==> src/rtl/risk_pkg.sv <==
// ============================================================================
// Module   : risk_pkg
// Brief    : Shared opcode constants, ALU operation encoding and datapath width.
// Revision : 1.0 - initial release
// ============================================================================
`default_nettype none

package risk_pkg;

    localparam int XLEN = 32;

    localparam logic [4:0] OPC_OP    = 5'b01100;
    localparam logic [4:0] OPC_OPIMM = 5'b00100;
    localparam logic [4:0] OPC_LUI   = 5'b01101;
    localparam logic [4:0] OPC_JAL   = 5'b11011;
    localparam logic [4:0] OPC_JALR  = 5'b11001;

    // Encoding is {b5, funct3}; codes outside this set produce a zero result.
    typedef enum logic [3:0] {
        ALU_ADD  = 4'b0000,
        ALU_SLL  = 4'b0001,
        ALU_SLT  = 4'b0010,
        ALU_SLTU = 4'b0011,
        ALU_XOR  = 4'b0100,
        ALU_SRL  = 4'b0101,
        ALU_OR   = 4'b0110,
        ALU_AND  = 4'b0111,
        ALU_SUB  = 4'b1000,
        ALU_SRA  = 4'b1101
    } alu_op_t;

endpackage

`default_nettype wire

==> src/rtl/dp_regfile.sv <==
// ============================================================================
// Module   : dp_regfile
// Brief    : Architectural register file with registered dual read; x0 reads 0.
// Revision : 1.0 - initial release
// ============================================================================
`default_nettype none

module dp_regfile #(
    parameter int  XLEN  = 32,
    parameter int  NREGS = 32,
    localparam int AW    = $clog2(NREGS)
) (
    input  logic            clk_i,
    input  logic            rst_ni,
    input  logic            rden_i,
    input  logic [AW-1:0]   rs1_i,
    input  logic [AW-1:0]   rs2_i,
    input  logic            wren_i,
    input  logic [AW-1:0]   rd_i,
    input  logic [XLEN-1:0] wdata_i,
    output logic [XLEN-1:0] rs1_val_o,
    output logic [XLEN-1:0] rs2_val_o
);

    logic [XLEN-1:0] regs_q [NREGS];
    logic [XLEN-1:0] rs1_val_q;
    logic [XLEN-1:0] rs2_val_q;

    // Reads sample the pre-edge contents, so a same-edge write is not bypassed.
    always_ff @(posedge clk_i or negedge rst_ni) begin
        if (!rst_ni) begin
            for (int i = 0; i < NREGS; i++) begin
                regs_q[i] <= '0;
            end
            rs1_val_q <= '0;
            rs2_val_q <= '0;
        end else begin
            if (rden_i) begin
                rs1_val_q <= (rs1_i == '0) ? '0 : regs_q[rs1_i];
                rs2_val_q <= (rs2_i == '0) ? '0 : regs_q[rs2_i];
            end
            if (wren_i && (rd_i != '0)) begin
                regs_q[rd_i] <= wdata_i;
            end
        end
    end

    assign rs1_val_o = rs1_val_q;
    assign rs2_val_o = rs2_val_q;

endmodule

`default_nettype wire

==> src/rtl/risk_datapath.sv <==
// ============================================================================
// Module   : risk_datapath
// Brief    : RV32I-subset execute datapath: decoder, register file, registered ALU.
// Config   : DATAPATH_TRACE_EN enables simulation trace of writes and invalid reads.
// Revision : 1.0 - initial release
// ============================================================================
`default_nettype none

module risk_datapath
    import risk_pkg::*;
#(
    parameter int XLEN  = risk_pkg::XLEN,
    parameter int NREGS = 32
) (
    input  logic            clk_i,
    input  logic            rst_ni,
    input  logic [31:0]     insn_i,
    input  logic [XLEN-1:0] pc_i,
    input  logic            rden_i,
    input  logic            wren_i,
    output logic [4:0]      opcode_o,
    output logic            invalid_o,
    output logic [4:0]      rd_o,
    output logic [XLEN-1:0] imm_o,
    output logic [XLEN-1:0] rs1_val_o,
    output logic [XLEN-1:0] alu_out_o
);

    logic [4:0]      w_opcode;
    logic [2:0]      w_funct3;
    logic [6:0]      w_funct7;
    logic            w_invalid;
    logic            w_b5;
    logic [3:0]      w_alu_op;
    logic [XLEN-1:0] w_imm;
    logic [XLEN-1:0] w_rs1_val;
    logic [XLEN-1:0] w_rs2_val;
    logic [XLEN-1:0] w_op_a;
    logic [XLEN-1:0] w_op_b;
    logic [4:0]      w_shamt;
    logic [XLEN-1:0] w_alu_res;
    logic [XLEN-1:0] w_wb_data;
    logic            w_is_jump;
    logic            w_we;
    logic [XLEN-1:0] alu_out_q;

    assign w_opcode = insn_i[6:2];
    assign w_funct3 = insn_i[14:12];
    assign w_funct7 = insn_i[31:25];

    always_comb begin
        w_invalid = (insn_i[1:0] != 2'b11);
        w_imm     = '0;
        w_b5      = 1'b0;
        w_alu_op  = ALU_ADD;
        case (w_opcode)
            OPC_OP: begin
                w_b5     = insn_i[30];
                w_alu_op = {w_b5, w_funct3};
                // funct7=0100000 is only meaningful for SUB and SRA.
                if (!((w_funct7 == 7'b0000000) ||
                      ((w_funct7 == 7'b0100000) &&
                       ((w_funct3 == 3'b000) || (w_funct3 == 3'b101))))) begin
                    w_invalid = 1'b1;
                end
            end
            OPC_OPIMM: begin
                w_imm = {{(XLEN-11){insn_i[31]}}, insn_i[30:20]};
                if (w_funct3 == 3'b101) begin
                    w_b5 = insn_i[30];
                    if ((w_funct7 != 7'b0000000) && (w_funct7 != 7'b0100000)) begin
                        w_invalid = 1'b1;
                    end
                end
                if ((w_funct3 == 3'b001) && (w_funct7 != 7'b0000000)) begin
                    w_invalid = 1'b1;
                end
                w_alu_op = {w_b5, w_funct3};
            end
            OPC_LUI: begin
                w_imm = {{(XLEN-31){insn_i[31]}}, insn_i[30:12], 12'b0};
            end
            OPC_JAL: begin
                w_imm = {{(XLEN-20){insn_i[31]}}, insn_i[19:12], insn_i[20],
                         insn_i[30:21], 1'b0};
            end
            OPC_JALR: begin
                w_imm = {{(XLEN-11){insn_i[31]}}, insn_i[30:20]};
            end
            default: begin
                w_invalid = 1'b1;
            end
        endcase
    end

    assign w_op_a  = (w_opcode == OPC_LUI) ? '0 : w_rs1_val;
    assign w_op_b  = ((w_opcode == OPC_OPIMM) || (w_opcode == OPC_LUI)) ? w_imm : w_rs2_val;
    assign w_shamt = w_op_b[4:0];

    always_comb begin
        w_alu_res = '0;
        case (w_alu_op)
            ALU_ADD:  w_alu_res = w_op_a + w_op_b;
            ALU_SUB:  w_alu_res = w_op_a - w_op_b;
            ALU_SLL:  w_alu_res = w_op_a << w_shamt;
            ALU_SLT:  w_alu_res = {{(XLEN-1){1'b0}}, ($signed(w_op_a) < $signed(w_op_b))};
            ALU_SLTU: w_alu_res = {{(XLEN-1){1'b0}}, (w_op_a < w_op_b)};
            ALU_XOR:  w_alu_res = w_op_a ^ w_op_b;
            ALU_SRL:  w_alu_res = w_op_a >> w_shamt;
            ALU_SRA:  w_alu_res = $unsigned($signed(w_op_a) >>> w_shamt);
            ALU_OR:   w_alu_res = w_op_a | w_op_b;
            ALU_AND:  w_alu_res = w_op_a & w_op_b;
            default:  w_alu_res = '0;
        endcase
    end

    always_ff @(posedge clk_i or negedge rst_ni) begin
        if (!rst_ni) begin
            alu_out_q <= '0;
        end else begin
            alu_out_q <= w_alu_res;
        end
    end

    assign w_is_jump = (w_opcode == OPC_JAL) || (w_opcode == OPC_JALR);
    assign w_wb_data = w_is_jump ? (pc_i + XLEN'(4)) : alu_out_q;
    assign w_we      = wren_i && !w_invalid;

    dp_regfile #(
        .XLEN  (XLEN),
        .NREGS (NREGS)
    ) u_regfile (
        .clk_i     (clk_i),
        .rst_ni    (rst_ni),
        .rden_i    (rden_i),
        .rs1_i     (insn_i[19:15]),
        .rs2_i     (insn_i[24:20]),
        .wren_i    (w_we),
        .rd_i      (insn_i[11:7]),
        .wdata_i   (w_wb_data),
        .rs1_val_o (w_rs1_val),
        .rs2_val_o (w_rs2_val)
    );

`ifdef DATAPATH_TRACE_EN
    always_ff @(posedge clk_i) begin
        if (rst_ni) begin
            if (w_we && (insn_i[11:7] != 5'd0)) begin
                $display("x%0d <= %h", insn_i[11:7], w_wb_data);
            end
            if (rden_i && w_invalid) begin
                $display("invalid insn %h", insn_i);
            end
        end
    end
`endif

    assign opcode_o  = w_opcode;
    assign invalid_o = w_invalid;
    assign rd_o      = insn_i[11:7];
    assign imm_o     = w_imm;
    assign rs1_val_o = w_rs1_val;
    assign alu_out_o = alu_out_q;

endmodule

`default_nettype wire

==> config.mk <==
export PLATFORM = asap7
export DESIGN_NAME = risk_datapath
export DESIGN_NICKNAME = d
export VERILOG_FILES = /design/src/rtl/risk_pkg.sv /design/src/rtl/dp_regfile.sv /design/src/rtl/risk_datapath.sv
export SDC_FILE = /design/constraint.sdc
export NUM_CORES = 2
export LEC_CHECK = 0
export BUFFER_PORTS_ARGS = -buffer_cell BUFx4_ASAP7_75t_R
export CORE_ASPECT_RATIO = 1.25
export CORE_UTILIZATION = 29
export CORNER = TC
export DETAILED_ROUTE_END_ITERATION = 6
export HOLD_SLACK_MARGIN = 2.0
export RECOVER_POWER = 25
export SYNTH_ARGS = -nofsm -noshare
export SYNTH_HDL_FRONTEND = slang
export SYNTH_HIERARCHICAL = 1
export SYNTH_MINIMUM_KEEP_SIZE = 0
export SYNTH_SLANG_ARGS = --single-unit
==> constraint.sdc <==
# times in ps, capacitances in fF
create_clock -name clk_i -period 875 [get_ports clk_i]
set_input_delay 218.75 -clock clk_i [delete_from_list [all_inputs] [get_ports clk_i]]
set_output_delay 218.75 -clock clk_i [all_outputs]
set_load 3 [all_outputs]
==> asap7_excerpts/config.mk <==
# From asap7/config.mk (excerpt)
# The design's config.mk overrides what is set with ?=.
export DONT_USE_CELLS          = *x1p*_ASAP7* *xp*_ASAP7*
export DONT_USE_CELLS          += SDF* ICG*
export IO_PLACER_H             ?= M4
export IO_PLACER_V             ?= M5
export PLACE_DENSITY ?= 0.60
export MIN_ROUTING_LAYER       ?= M2
export MIN_CLK_ROUTING_LAYER   ?= M4
export MAX_ROUTING_LAYER       ?= M7
==> asap7_excerpts/tech.lef <==
# From asap7/lef/asap7_tech_1x_201209.lef (excerpt)
LAYER M2
  TYPE ROUTING ;
  DIRECTION HORIZONTAL ;
  WIDTH 0.018 ;
  PITCH 0.045 0.036 ;
END M2
LAYER M3
  TYPE ROUTING ;
  DIRECTION VERTICAL ;
  PITCH 0.036 ;
  WIDTH 0.018 ;
END M3
LAYER M4
  TYPE ROUTING ;
  DIRECTION HORIZONTAL ;
  PITCH 0.048 ;
  WIDTH 0.024 ;
END M4
LAYER M5
  TYPE ROUTING ;
  DIRECTION VERTICAL ;
  PITCH 0.048 ;
  WIDTH 0.024 ;
END M5
LAYER M6
  TYPE ROUTING ;
  DIRECTION HORIZONTAL ;
  PITCH 0.064 ;
  WIDTH 0.032 ;
END M6
LAYER M7
  TYPE ROUTING ;
  DIRECTION VERTICAL ;
  PITCH 0.064 ;
  WIDTH 0.032 ;
  TYPE ROUTING ;
  DIRECTION VERTICAL ;
END M7
# From asap7/lef/asap7sc7p5t_28_R_1x_220121a.lef (excerpt)
SITE asap7sc7p5t
  CLASS CORE ;
  SIZE 0.054 BY 0.270 ;
END asap7sc7p5t
==> asap7_excerpts/setRC.tcl <==
# From asap7/setRC.tcl (excerpt)
# Resistance in kohm and capacitance in fF, per um of wire. Final timing uses extracted values instead.
set_layer_rc -layer M2 -resistance 4.62311E-02 -capacitance 1.84542E-01
set_layer_rc -layer M3 -resistance 3.63251E-02 -capacitance 1.53955E-01
set_layer_rc -layer M4 -resistance 2.03083E-02 -capacitance 1.89434E-01
set_layer_rc -layer M5 -resistance 1.93005E-02 -capacitance 1.71593E-01
set_layer_rc -layer M6 -resistance 1.18619E-02 -capacitance 1.76146E-01
set_layer_rc -layer M7 -resistance 1.25311E-02 -capacitance 1.47030E-01
set_wire_rc -signal -resistance 3.23151E-02 -capacitance 1.73323E-01
set_wire_rc -clock -resistance 5.13971E-02 -capacitance 1.44549E-01
==> asap7_excerpts/cells.lib <==
/* Parts of the Liberty data used for synthesis and timing (excerpt, values as in the source). It
   holds, for a selection of cell families, the type with the most total area after synthesis. It
   also covers part of the worst setup path after synthesis. Some of that path's arcs have their
   delay table, with only the index points near the path's slews and loads. Where several tables fit
   an arc's edges, the slowest sets its delay; tables that set no delay on this path are left out.
   The other tables are samples, cut to their first index points. Units and nominal conditions, the
   same in each file, are given once. Everything else is left out. */
/* asap7/lib/NLDM/asap7sc7p5t_AO_RVT_TT_nldm_211120.lib.gz */
library (asap7sc7p5t_AO_RVT_TT_nldm_211120) {
  delay_model : table_lookup;
  capacitive_load_unit (1,ff);
  leakage_power_unit : "1pW";
  time_unit : "1ps";
  voltage_unit : "1V";
  input_threshold_pct_fall : 50;
  input_threshold_pct_rise : 50;
  nom_temperature : 25;
  nom_voltage : 0.7;
  output_threshold_pct_fall : 50;
  output_threshold_pct_rise : 50;
  slew_lower_threshold_pct_fall : 10;
  slew_lower_threshold_pct_rise : 10;
  slew_upper_threshold_pct_fall : 90;
  slew_upper_threshold_pct_rise : 90;
  operating_conditions (PVT_0P7V_25C) {
    process : 1;
    temperature : 25;
    voltage : 0.7;
  }
  lu_table_template (delay_template_7x7_x1) {
    variable_1 : input_net_transition;
    variable_2 : total_output_net_capacitance;
  }
  cell (AO21x1_ASAP7_75t_R) {
    area : 0.08748;
    leakage_power () {
      value : 121.333;
    }
    pin (Y) {
      direction : output;
      function : "(A1 * A2) + (B)";
    }
    pin (A1) {
      direction : input;
      capacitance : 0.556025;
      rise_capacitance : 0.556025;
      fall_capacitance : 0.547479;
    }
    pin (A2) {
      direction : input;
      capacitance : 0.57002;
      rise_capacitance : 0.57002;
      fall_capacitance : 0.56961;
    }
    pin (B) {
      direction : input;
      capacitance : 0.570737;
      rise_capacitance : 0.56451;
      fall_capacitance : 0.570737;
    }
  }
  cell (AO221x1_ASAP7_75t_R) {
    area : 0.1458;
    pin (Y) {
      direction : output;
      function : "(A1 * A2) + (B1 * B2) + (C)";
      timing () {
        related_pin : "B1";
        timing_sense : positive_unate;
        timing_type : combinational;
        when : "(A1 * !A2 * B2 * !C)";
        cell_fall (delay_template_7x7_x1) {
          index_1 ("10, 20");
          index_2 ("2.88, 5.76, 11.52");
          values ( \
            "37.649, 47.9072, 67.0472", \
            "40.309, 50.6063, 69.7396" \
          );
        }
      }
    }
    pin (A1) {
      direction : input;
      capacitance : 0.47191;
      rise_capacitance : 0.464921;
      fall_capacitance : 0.47191;
    }
    pin (A2) {
      direction : input;
      capacitance : 0.437606;
      rise_capacitance : 0.435392;
      fall_capacitance : 0.437606;
    }
    pin (B1) {
      direction : input;
      capacitance : 0.517836;
      rise_capacitance : 0.517645;
      fall_capacitance : 0.517836;
    }
    pin (B2) {
      direction : input;
      capacitance : 0.484954;
      rise_capacitance : 0.484954;
      fall_capacitance : 0.479405;
    }
    pin (C) {
      direction : input;
      capacitance : 0.481658;
      rise_capacitance : 0.475252;
      fall_capacitance : 0.481658;
    }
  }
}
/* asap7/lib/NLDM/asap7sc7p5t_INVBUF_RVT_TT_nldm_220122.lib.gz */
library (asap7sc7p5t_INVBUF_RVT_TT_nldm_211120) {
  lu_table_template (delay_template_7x7_x1) {
    variable_1 : input_net_transition;
    variable_2 : total_output_net_capacitance;
  }
  cell (BUFx3_ASAP7_75t_R) {
    area : 0.08748;
    pin (Y) {
      direction : output;
      function : "A";
      timing () {
        related_pin : "A";
        timing_sense : positive_unate;
        timing_type : combinational;
        cell_fall (delay_template_7x7_x1) {
          index_1 ("5, 10, 20, 40");
          index_2 ("2.88, 5.76, 11.52, 23.04");
          values ( \
            "18.8667, 22.6254, 29.2754, 41.9648", \
            "20.5664, 24.3236, 30.9962, 43.6936", \
            "24.2364, 27.9728, 34.4761, 47.1618", \
            "30.5576, 34.4179, 41.1153, 53.6814" \
          );
        }
      }
    }
    pin (A) {
      direction : input;
      capacitance : 0.62959;
      rise_capacitance : 0.62959;
      fall_capacitance : 0.629566;
    }
  }
}
/* asap7/lib/NLDM/asap7sc7p5t_OA_RVT_TT_nldm_211120.lib.gz */
library (asap7sc7p5t_OA_RVT_TT_nldm_211120) {
  lu_table_template (delay_template_7x7_x1) {
    variable_1 : input_net_transition;
    variable_2 : total_output_net_capacitance;
  }
  cell (OA211x2_ASAP7_75t_R) {
    area : 0.11664;
    leakage_power () {
      value : 158.446;
    }
    pin (Y) {
      direction : output;
      function : "(A1 * B * C) + (A2 * B * C)";
    }
    pin (A1) {
      direction : input;
      capacitance : 0.488092;
      rise_capacitance : 0.483123;
      fall_capacitance : 0.488092;
    }
    pin (A2) {
      direction : input;
      capacitance : 0.516908;
      rise_capacitance : 0.516651;
      fall_capacitance : 0.516908;
    }
    pin (B) {
      direction : input;
      capacitance : 0.393812;
      rise_capacitance : 0.393812;
      fall_capacitance : 0.387549;
    }
    pin (C) {
      direction : input;
      capacitance : 0.404454;
      rise_capacitance : 0.404454;
      fall_capacitance : 0.395856;
    }
  }
  cell (OAI21x1_ASAP7_75t_R) {
    area : 0.11664;
    pin (Y) {
      direction : output;
      function : "(!A1 * !A2) + (!B)";
      timing () {
        related_pin : "A1";
        timing_sense : negative_unate;
        timing_type : combinational;
        cell_rise (delay_template_7x7_x1) {
          index_1 ("10, 20");
          index_2 ("0.72, 1.44, 2.88");
          values ( \
            "11.8486, 14.727, 20.4185", \
            "14.9952, 18.023, 23.7343" \
          );
        }
      }
    }
    pin (A1) {
      direction : input;
      capacitance : 1.1124;
      rise_capacitance : 1.1124;
      fall_capacitance : 1.09705;
    }
    pin (A2) {
      direction : input;
      capacitance : 0.952497;
      rise_capacitance : 0.952497;
      fall_capacitance : 0.952422;
    }
    pin (B) {
      direction : input;
      capacitance : 1.25069;
      rise_capacitance : 1.24855;
      fall_capacitance : 1.25069;
    }
  }
}
/* asap7/lib/NLDM/asap7sc7p5t_SEQ_RVT_TT_nldm_220123.lib */
library (asap7sc7p5t_SEQ_RVT_TT_nldm_220123) {
  power_lut_template (passive_power_template_7x1) {
    variable_1 : input_transition_time;
  }
  cell (DFFASRHQNx1_ASAP7_75t_R) {
    area : 0.37908;
    leakage_power () {
      value : 288.555;
    }
    pin (QN) {
      direction : output;
      function : "IQN";
    }
    pin (CLK) {
      direction : input;
      capacitance : 0.462899;
      rise_capacitance : 0.462899;
      fall_capacitance : 0.461096;
      internal_power () {
        when : "(!D * !RESETN * !SETN * !QN)";
        rise_power (passive_power_template_7x1) {
          index_1 ("5, 10");
          values ( \
            "0.267014, 0.264108" \
          );
        }
      }
    }
    pin (D) {
      direction : input;
      capacitance : 0.561679;
      rise_capacitance : 0.561679;
      fall_capacitance : 0.558755;
    }
    pin (RESETN) {
      direction : input;
      capacitance : 0.73979;
      rise_capacitance : 0.73979;
      fall_capacitance : 0.737324;
    }
    pin (SETN) {
      direction : input;
      capacitance : 1.07945;
      rise_capacitance : 1.07724;
      fall_capacitance : 1.07945;
    }
    ff (IQN,IQNN) {
      clear : "!SETN";
      clocked_on : "CLK";
      next_state : "!D";
      preset : "!RESETN";
    }
  }
}
/* asap7/lib/NLDM/asap7sc7p5t_SIMPLE_RVT_TT_nldm_211120.lib.gz */
library (asap7sc7p5t_SIMPLE_RVT_TT_nldm_211120) {
  lu_table_template (delay_template_7x7_x1) {
    variable_1 : input_net_transition;
    variable_2 : total_output_net_capacitance;
  }
  cell (NOR2x1_ASAP7_75t_R) {
    area : 0.08748;
    leakage_power () {
      value : 82.0628;
    }
    pin (Y) {
      direction : output;
      function : "(!A * !B)";
    }
    pin (A) {
      direction : input;
      capacitance : 1.00136;
      rise_capacitance : 0.963743;
      fall_capacitance : 1.00136;
    }
    pin (B) {
      direction : input;
      capacitance : 1.01718;
      rise_capacitance : 1.01718;
      fall_capacitance : 1.01471;
    }
  }
  cell (OR3x1_ASAP7_75t_R) {
    area : 0.08748;
    pin (Y) {
      direction : output;
      function : "(A) + (B) + (C)";
      timing () {
        related_pin : "C";
        timing_sense : positive_unate;
        timing_type : combinational;
        cell_fall (delay_template_7x7_x1) {
          index_1 ("10, 20, 40");
          index_2 ("1.44, 2.88, 5.76");
          values ( \
            "32.6708, 38.621, 48.8835", \
            "34.7543, 40.6799, 50.9759", \
            "38.4776, 44.4442, 54.7112" \
          );
        }
      }
    }
    pin (A) {
      direction : input;
      capacitance : 0.591509;
      rise_capacitance : 0.591509;
      fall_capacitance : 0.589412;
    }
    pin (B) {
      direction : input;
      capacitance : 0.553062;
      rise_capacitance : 0.541743;
      fall_capacitance : 0.553062;
    }
    pin (C) {
      direction : input;
      capacitance : 0.553348;
      rise_capacitance : 0.540973;
      fall_capacitance : 0.553348;
    }
  }
  cell (XOR2x2_ASAP7_75t_R) {
    area : 0.16038;
    pin (Y) {
      direction : output;
      function : "(A * !B) + (!A * B)";
      timing () {
        related_pin : "B";
        timing_sense : positive_unate;
        timing_type : combinational;
        when : "!A";
        cell_fall (delay_template_7x7_x1) {
          index_1 ("10, 20, 40");
          index_2 ("5.76, 11.52, 23.04");
          values ( \
            "37.1848, 47.4353, 66.589", \
            "39.8273, 50.0869, 69.2423", \
            "44.7506, 55.0237, 74.188" \
          );
        }
      }
    }
    pin (A) {
      direction : input;
      capacitance : 0.920837;
      rise_capacitance : 0.839147;
      fall_capacitance : 0.920837;
    }
    pin (B) {
      direction : input;
      capacitance : 0.972031;
      rise_capacitance : 0.972031;
      fall_capacitance : 0.964337;
    }
  }
}
# Use of the excerpt's cells after synthesis
[synth_cell_usage]
columns = ["cell_type", "n", "total_area_um2"]
rows = [
  ["DFFASRHQNx1", 1088, 412.439],
  ["AO21x1", 1524, 133.320],
  ["OA211x2", 1021, 119.089],
  ["NOR2x1", 1189, 104.014],
  ["OAI21x1", 200, 23.328],
  ["AO221x1", 112, 16.330],
  ["OR3x1", 161, 14.084],
  ["BUFx3", 56, 4.899],
  ["XOR2x2", 13, 2.085],
  ["types not in the excerpt (45)", 3747, 325.440],
  ["all cells", 9111, 1155.028],
]

# Cell delays on the worst setup path before layout
# No wires, ideal clock.
[synth_launch]
kind = "input-to-reg"
port_arrival_ps = 218.8
[synth_arcs]
columns = ["cell_type", "arc", "edges", "input_transition_ps", "output_load_fF", "arc_delay_ps", "t_out_ps"]
rows = [
  ["BUFx6f", "A -> Y", "fall -> fall", 0.0, 8.12, 17.8, 236.6],
  ["XOR2x2", "B -> Y", "fall -> fall", 13.9, 6.43, 39.4, 276.0],
  ["OR3x1", "C -> Y", "fall -> fall", 28.2, 2.73, 41.6, 317.6],
  ["BUFx6f", "A -> Y", "fall -> fall", 25.7, 8.52, 27.0, 344.6],
  ["NAND2x1", "B -> Y", "fall -> rise", 14.7, 4.19, 26.0, 370.6],
  ["AND2x2", "B -> Y", "rise -> rise", 43.9, 5.25, 38.8, 409.4],
  ["INVx1", "A -> Y", "rise -> fall", 28.6, 1.56, 15.8, 425.1],
  ["BUFx3", "A -> Y", "fall -> fall", 17.3, 5.46, 26.6, 451.7],
  ["BUFx3", "A -> Y", "fall -> fall", 16.9, 6.32, 27.5, 479.2],
  ["BUFx2", "A -> Y", "fall -> fall", 18.8, 9.73, 38.3, 517.5],
  ["FAx1", "CI -> CON", "fall -> rise", 36.7, 1.56, 35.4, 552.9],
  ["INVx1", "A -> Y", "rise -> fall", 50.9, 0.60, 13.5, 566.5],
  ["MAJx2", "A -> Y", "fall -> fall", 15.2, 0.57, 26.8, 593.2],
  ["AO21x1", "A2 -> Y", "fall -> fall", 9.5, 2.51, 27.0, 620.2],
  ["AO222x2", "C1 -> Y", "fall -> fall", 21.3, 2.09, 45.8, 666.0],
  ["AO21x2", "A2 -> Y", "fall -> fall", 18.1, 3.77, 32.7, 698.7],
  ["AO21x1", "A1 -> Y", "fall -> fall", 19.0, 2.25, 30.1, 728.8],
  ["AO221x1", "B1 -> Y", "fall -> fall", 19.7, 3.03, 40.7, 769.5],
  ["AO21x1", "A1 -> Y", "fall -> fall", 27.2, 1.75, 30.6, 800.1],
  ["OA221x2", "A2 -> Y", "fall -> fall", 16.7, 1.10, 38.7, 838.9],
  ["OAI21x1", "A1 -> Y", "fall -> rise", 12.6, 0.56, 12.0, 850.9],
]
[synth_path_end]
t_arrival_ps = 850.9
t_required_ps = 849.7
path_slack_ps = -1.2

==> out/results.ini <==
[grt]
first_global_vias = 77500
grt.overflow.total = 0
grt_pass1_wl_um = 52500
grt_max_degree = 147
track_usage = 0.102

[finish]
postLayoutCellArea_um2 = 1240
final_util = 0.313
final.fill_count = 18400
final_nets = 9934
drive_gt1_frac = 0.274
syn_to_final_growth_pct = 7.60
fin_cells = 10700
num_antenna_cells = 0

[sta]
fin_skew_ps = 16.4
hold_viol = 0
finalCritPeriodShare = 0.888
slew_viol_final = 539
worst_pin_slew_ps = 595
setup_tns_ps = 0
final-setup-viol-count = 0
fmax_mhz = 1290
slew_headroom = -0.858
min_period_ps = 777
rsz0062_at_grt = no

[yosys]
ys_types = 54
synth_seq_area_share = 0.357
synthCells = 9111
synth_warnings = 33
synth_top_area_cell = DFFASRHQNx1
synth.top_cell.area_share = 0.357
synth_ff_type = DFFASRHQNx1
synth.most_common_cell = AO21x1
async_reset_ff_frac = 1.00
syn_area_um2 = 1160
yosys-top-cells-area = DFFASRHQNx1 36%, AO21x1 12%, OA211x2 10%
syn-mean-instance-area_um2 = 0.127
yosys_register_bits = 1088
synth_common_cells = 1524 x AO21x1, 1189 x NOR2x1, 1088 x DFFASRHQNx1

[place]
io_buffer_count = 174
place_congestion = 0.663
dpl-instance-area_um2 = 1210
place_hpwl_um = 25300
dp.cells = 10600

[clock_tree]
cts_tree = done
cts.sinks = 1088
cts_buffers = 56
root_buffer = BUFx16f
cts_resized = 0
clock_latency_ps = 102
clk_pin_slew_ps = 18
cts_setup_buffers = 0
cts.htree.levels = 2
cts.path.max_buffers = 3
ctsHoldBuffers = 0

[routing]
dr_total_vias = 93800
dr.pass1.iters = 6
ant_nets = 0
vias_per_cell = 8.77
wirelength_um = 37900
wl_per_cell_um = 3.54
drt_iter0_drc = 2539
drc = 0

[die]
die_width_um = 58.4
core_area_um2 = 3970
die_y_um = 72.6
initial_core_util = 0.291
die_area_um2 = 4240
ioPinCount = 175
rows = 261

[worst_setup_path]
worst-endpoint-arrival_ps = 864
critical_path.max_fanout = 10
path_class = input port to flop
start_kind = input port
required_ps = 962
critPathCaptureType = flop

[run_status]
violations = max-capacitance violations, max-slew violations
status = complete, but fails checks

[min_path]
min_path_type = flop to flop

[run]
maxCapViolations = 1

[pwr]
powerDensity_nw_per_um2 = 3450
p_leak_nw = 993
ir_drop_v = 0.00202

[worst max-delay path: stages]
cell	delay (ps)
BUFx4	32
XNOR2x2	36
AND3x1	61
BUFx3	38
OR2x2	23
OA31x2	32
XNOR2x2	32
AND5x1	45
OAI21x1	11
OA211x2	44
OA21x2	28
OA21x2	29
OA21x2	27
MAJx2	31
FAx1	44
AO222x2	46
AO21x1	22
AO221x1	30
AO21x1	23
[metal layers]
layer	track usage	vias up	routed length, um
M1	-	31900	-
M2	0.228	54300	12700
M3	0.224	7020	19500
M4	0.0209	606	4530
M5	0.0201	18	1150
M6	0	0	29
M7	0	-	0
[cells in the final DEF (no fill, tap or decap), types with 23 or more instances in the layout]
cell and n:
AO21x1 1524, DFFASRHQNx1 1088, AO221x1 112, AND3x1 110, AO32x1 34, AND4x1 51
MAJx2 57, OAI21x1 200, OR4x1 98, INVx1 604, BUFx10 23, NOR2x1 1189
NAND2x1 757, XNOR2x2 32, TIEHIx1 1088, OA211x2 1021, OR3x1 161, BUFx4 168
AO31x2 24, BUFx24 56, AND2x2 326, OA21x2 267, BUFx2 23, BUFx3 206
OA31x2 38, BUFx6f 97, AOI21x1 97, OR2x2 250
[worst paths after layout]
kind | cells past startpoint | to | slack [ps] | start
hold / removal | 2 | u_regfile/regs_q[121] | 76 | u_regfile/regs_q[121]
setup reg to reg | 16 | alu_out_o[31] | 253 | u_regfile/rs1_val_o[18]
setup / recovery | 19 | alu_out_o[31] | 98 | insn_i[5]
max in group asynchronous | 5 | u_regfile/regs_q[848] | 136 | rst_ni
min in group asynchronous | 2 | u_regfile/regs_q[135] | 191 | rst_ni
hold reg to reg | 2 | u_regfile/regs_q[121] | 76 | u_regfile/regs_q[121]
[state kept, by name, indices dropped and copies added, names as in the netlist]
signal,count
u_regfile/rs1_val_o,32
alu_out_o,32
u_regfile/rs2_val_o,32
u_regfile/regs_q,992
[through the flow]
stage	power, mW	hold WS (ps)	worst slack (ps)
floorplan	2.68	73.0	6.89
global placement	3.01	75.9	13.7
detailed placement	3.01	75.7	12.6
CTS	4.27	75.9	117
global route	4.39	77.6	92.8
finish	4.29	75.9	98.0
[layout make-up]
cell class	count	area [um2]	area share
inverter	614	27.2	0.0219
tie	1088	47.6	0.0383
timing repair buffer	509	55.8	0.0449
tap	785	22.9	0.0184
clock inverter	19	2.87	0.00231
multi-input combinational	6506	646	0.519
sequential	1088	412	0.332
clock buffer	82	28.4	0.0229
[logic make-up (layout without fill, tap and decap cells)]
group / after synthesis / in the layout / share of synthesized area
AO/OA/AOI/OAI: 3418 / 3418 / 0.316
XOR/XNOR: 48 / 48 / 0.00670
adder cells (fa/ha/maj): 60 / 60 / 0.00701
buffers and inverters: 1515 / 1224 / 0.0839
flip-flops: 1088 / 1088 / 0.357
other: 2 / 1088 / 0.0000757
AND/OR/NAND/NOR: 2980 / 2980 / 0.229
[power breakdown]
| group | internal, mW | switching (mW) |
|---|---|---|
| registers | 1.40 | 0.0685 |
| logic | 0.593 | 0.944 |
| clock network | 0.735 | 0.555 |
Power figures use the tool's default switching activity.
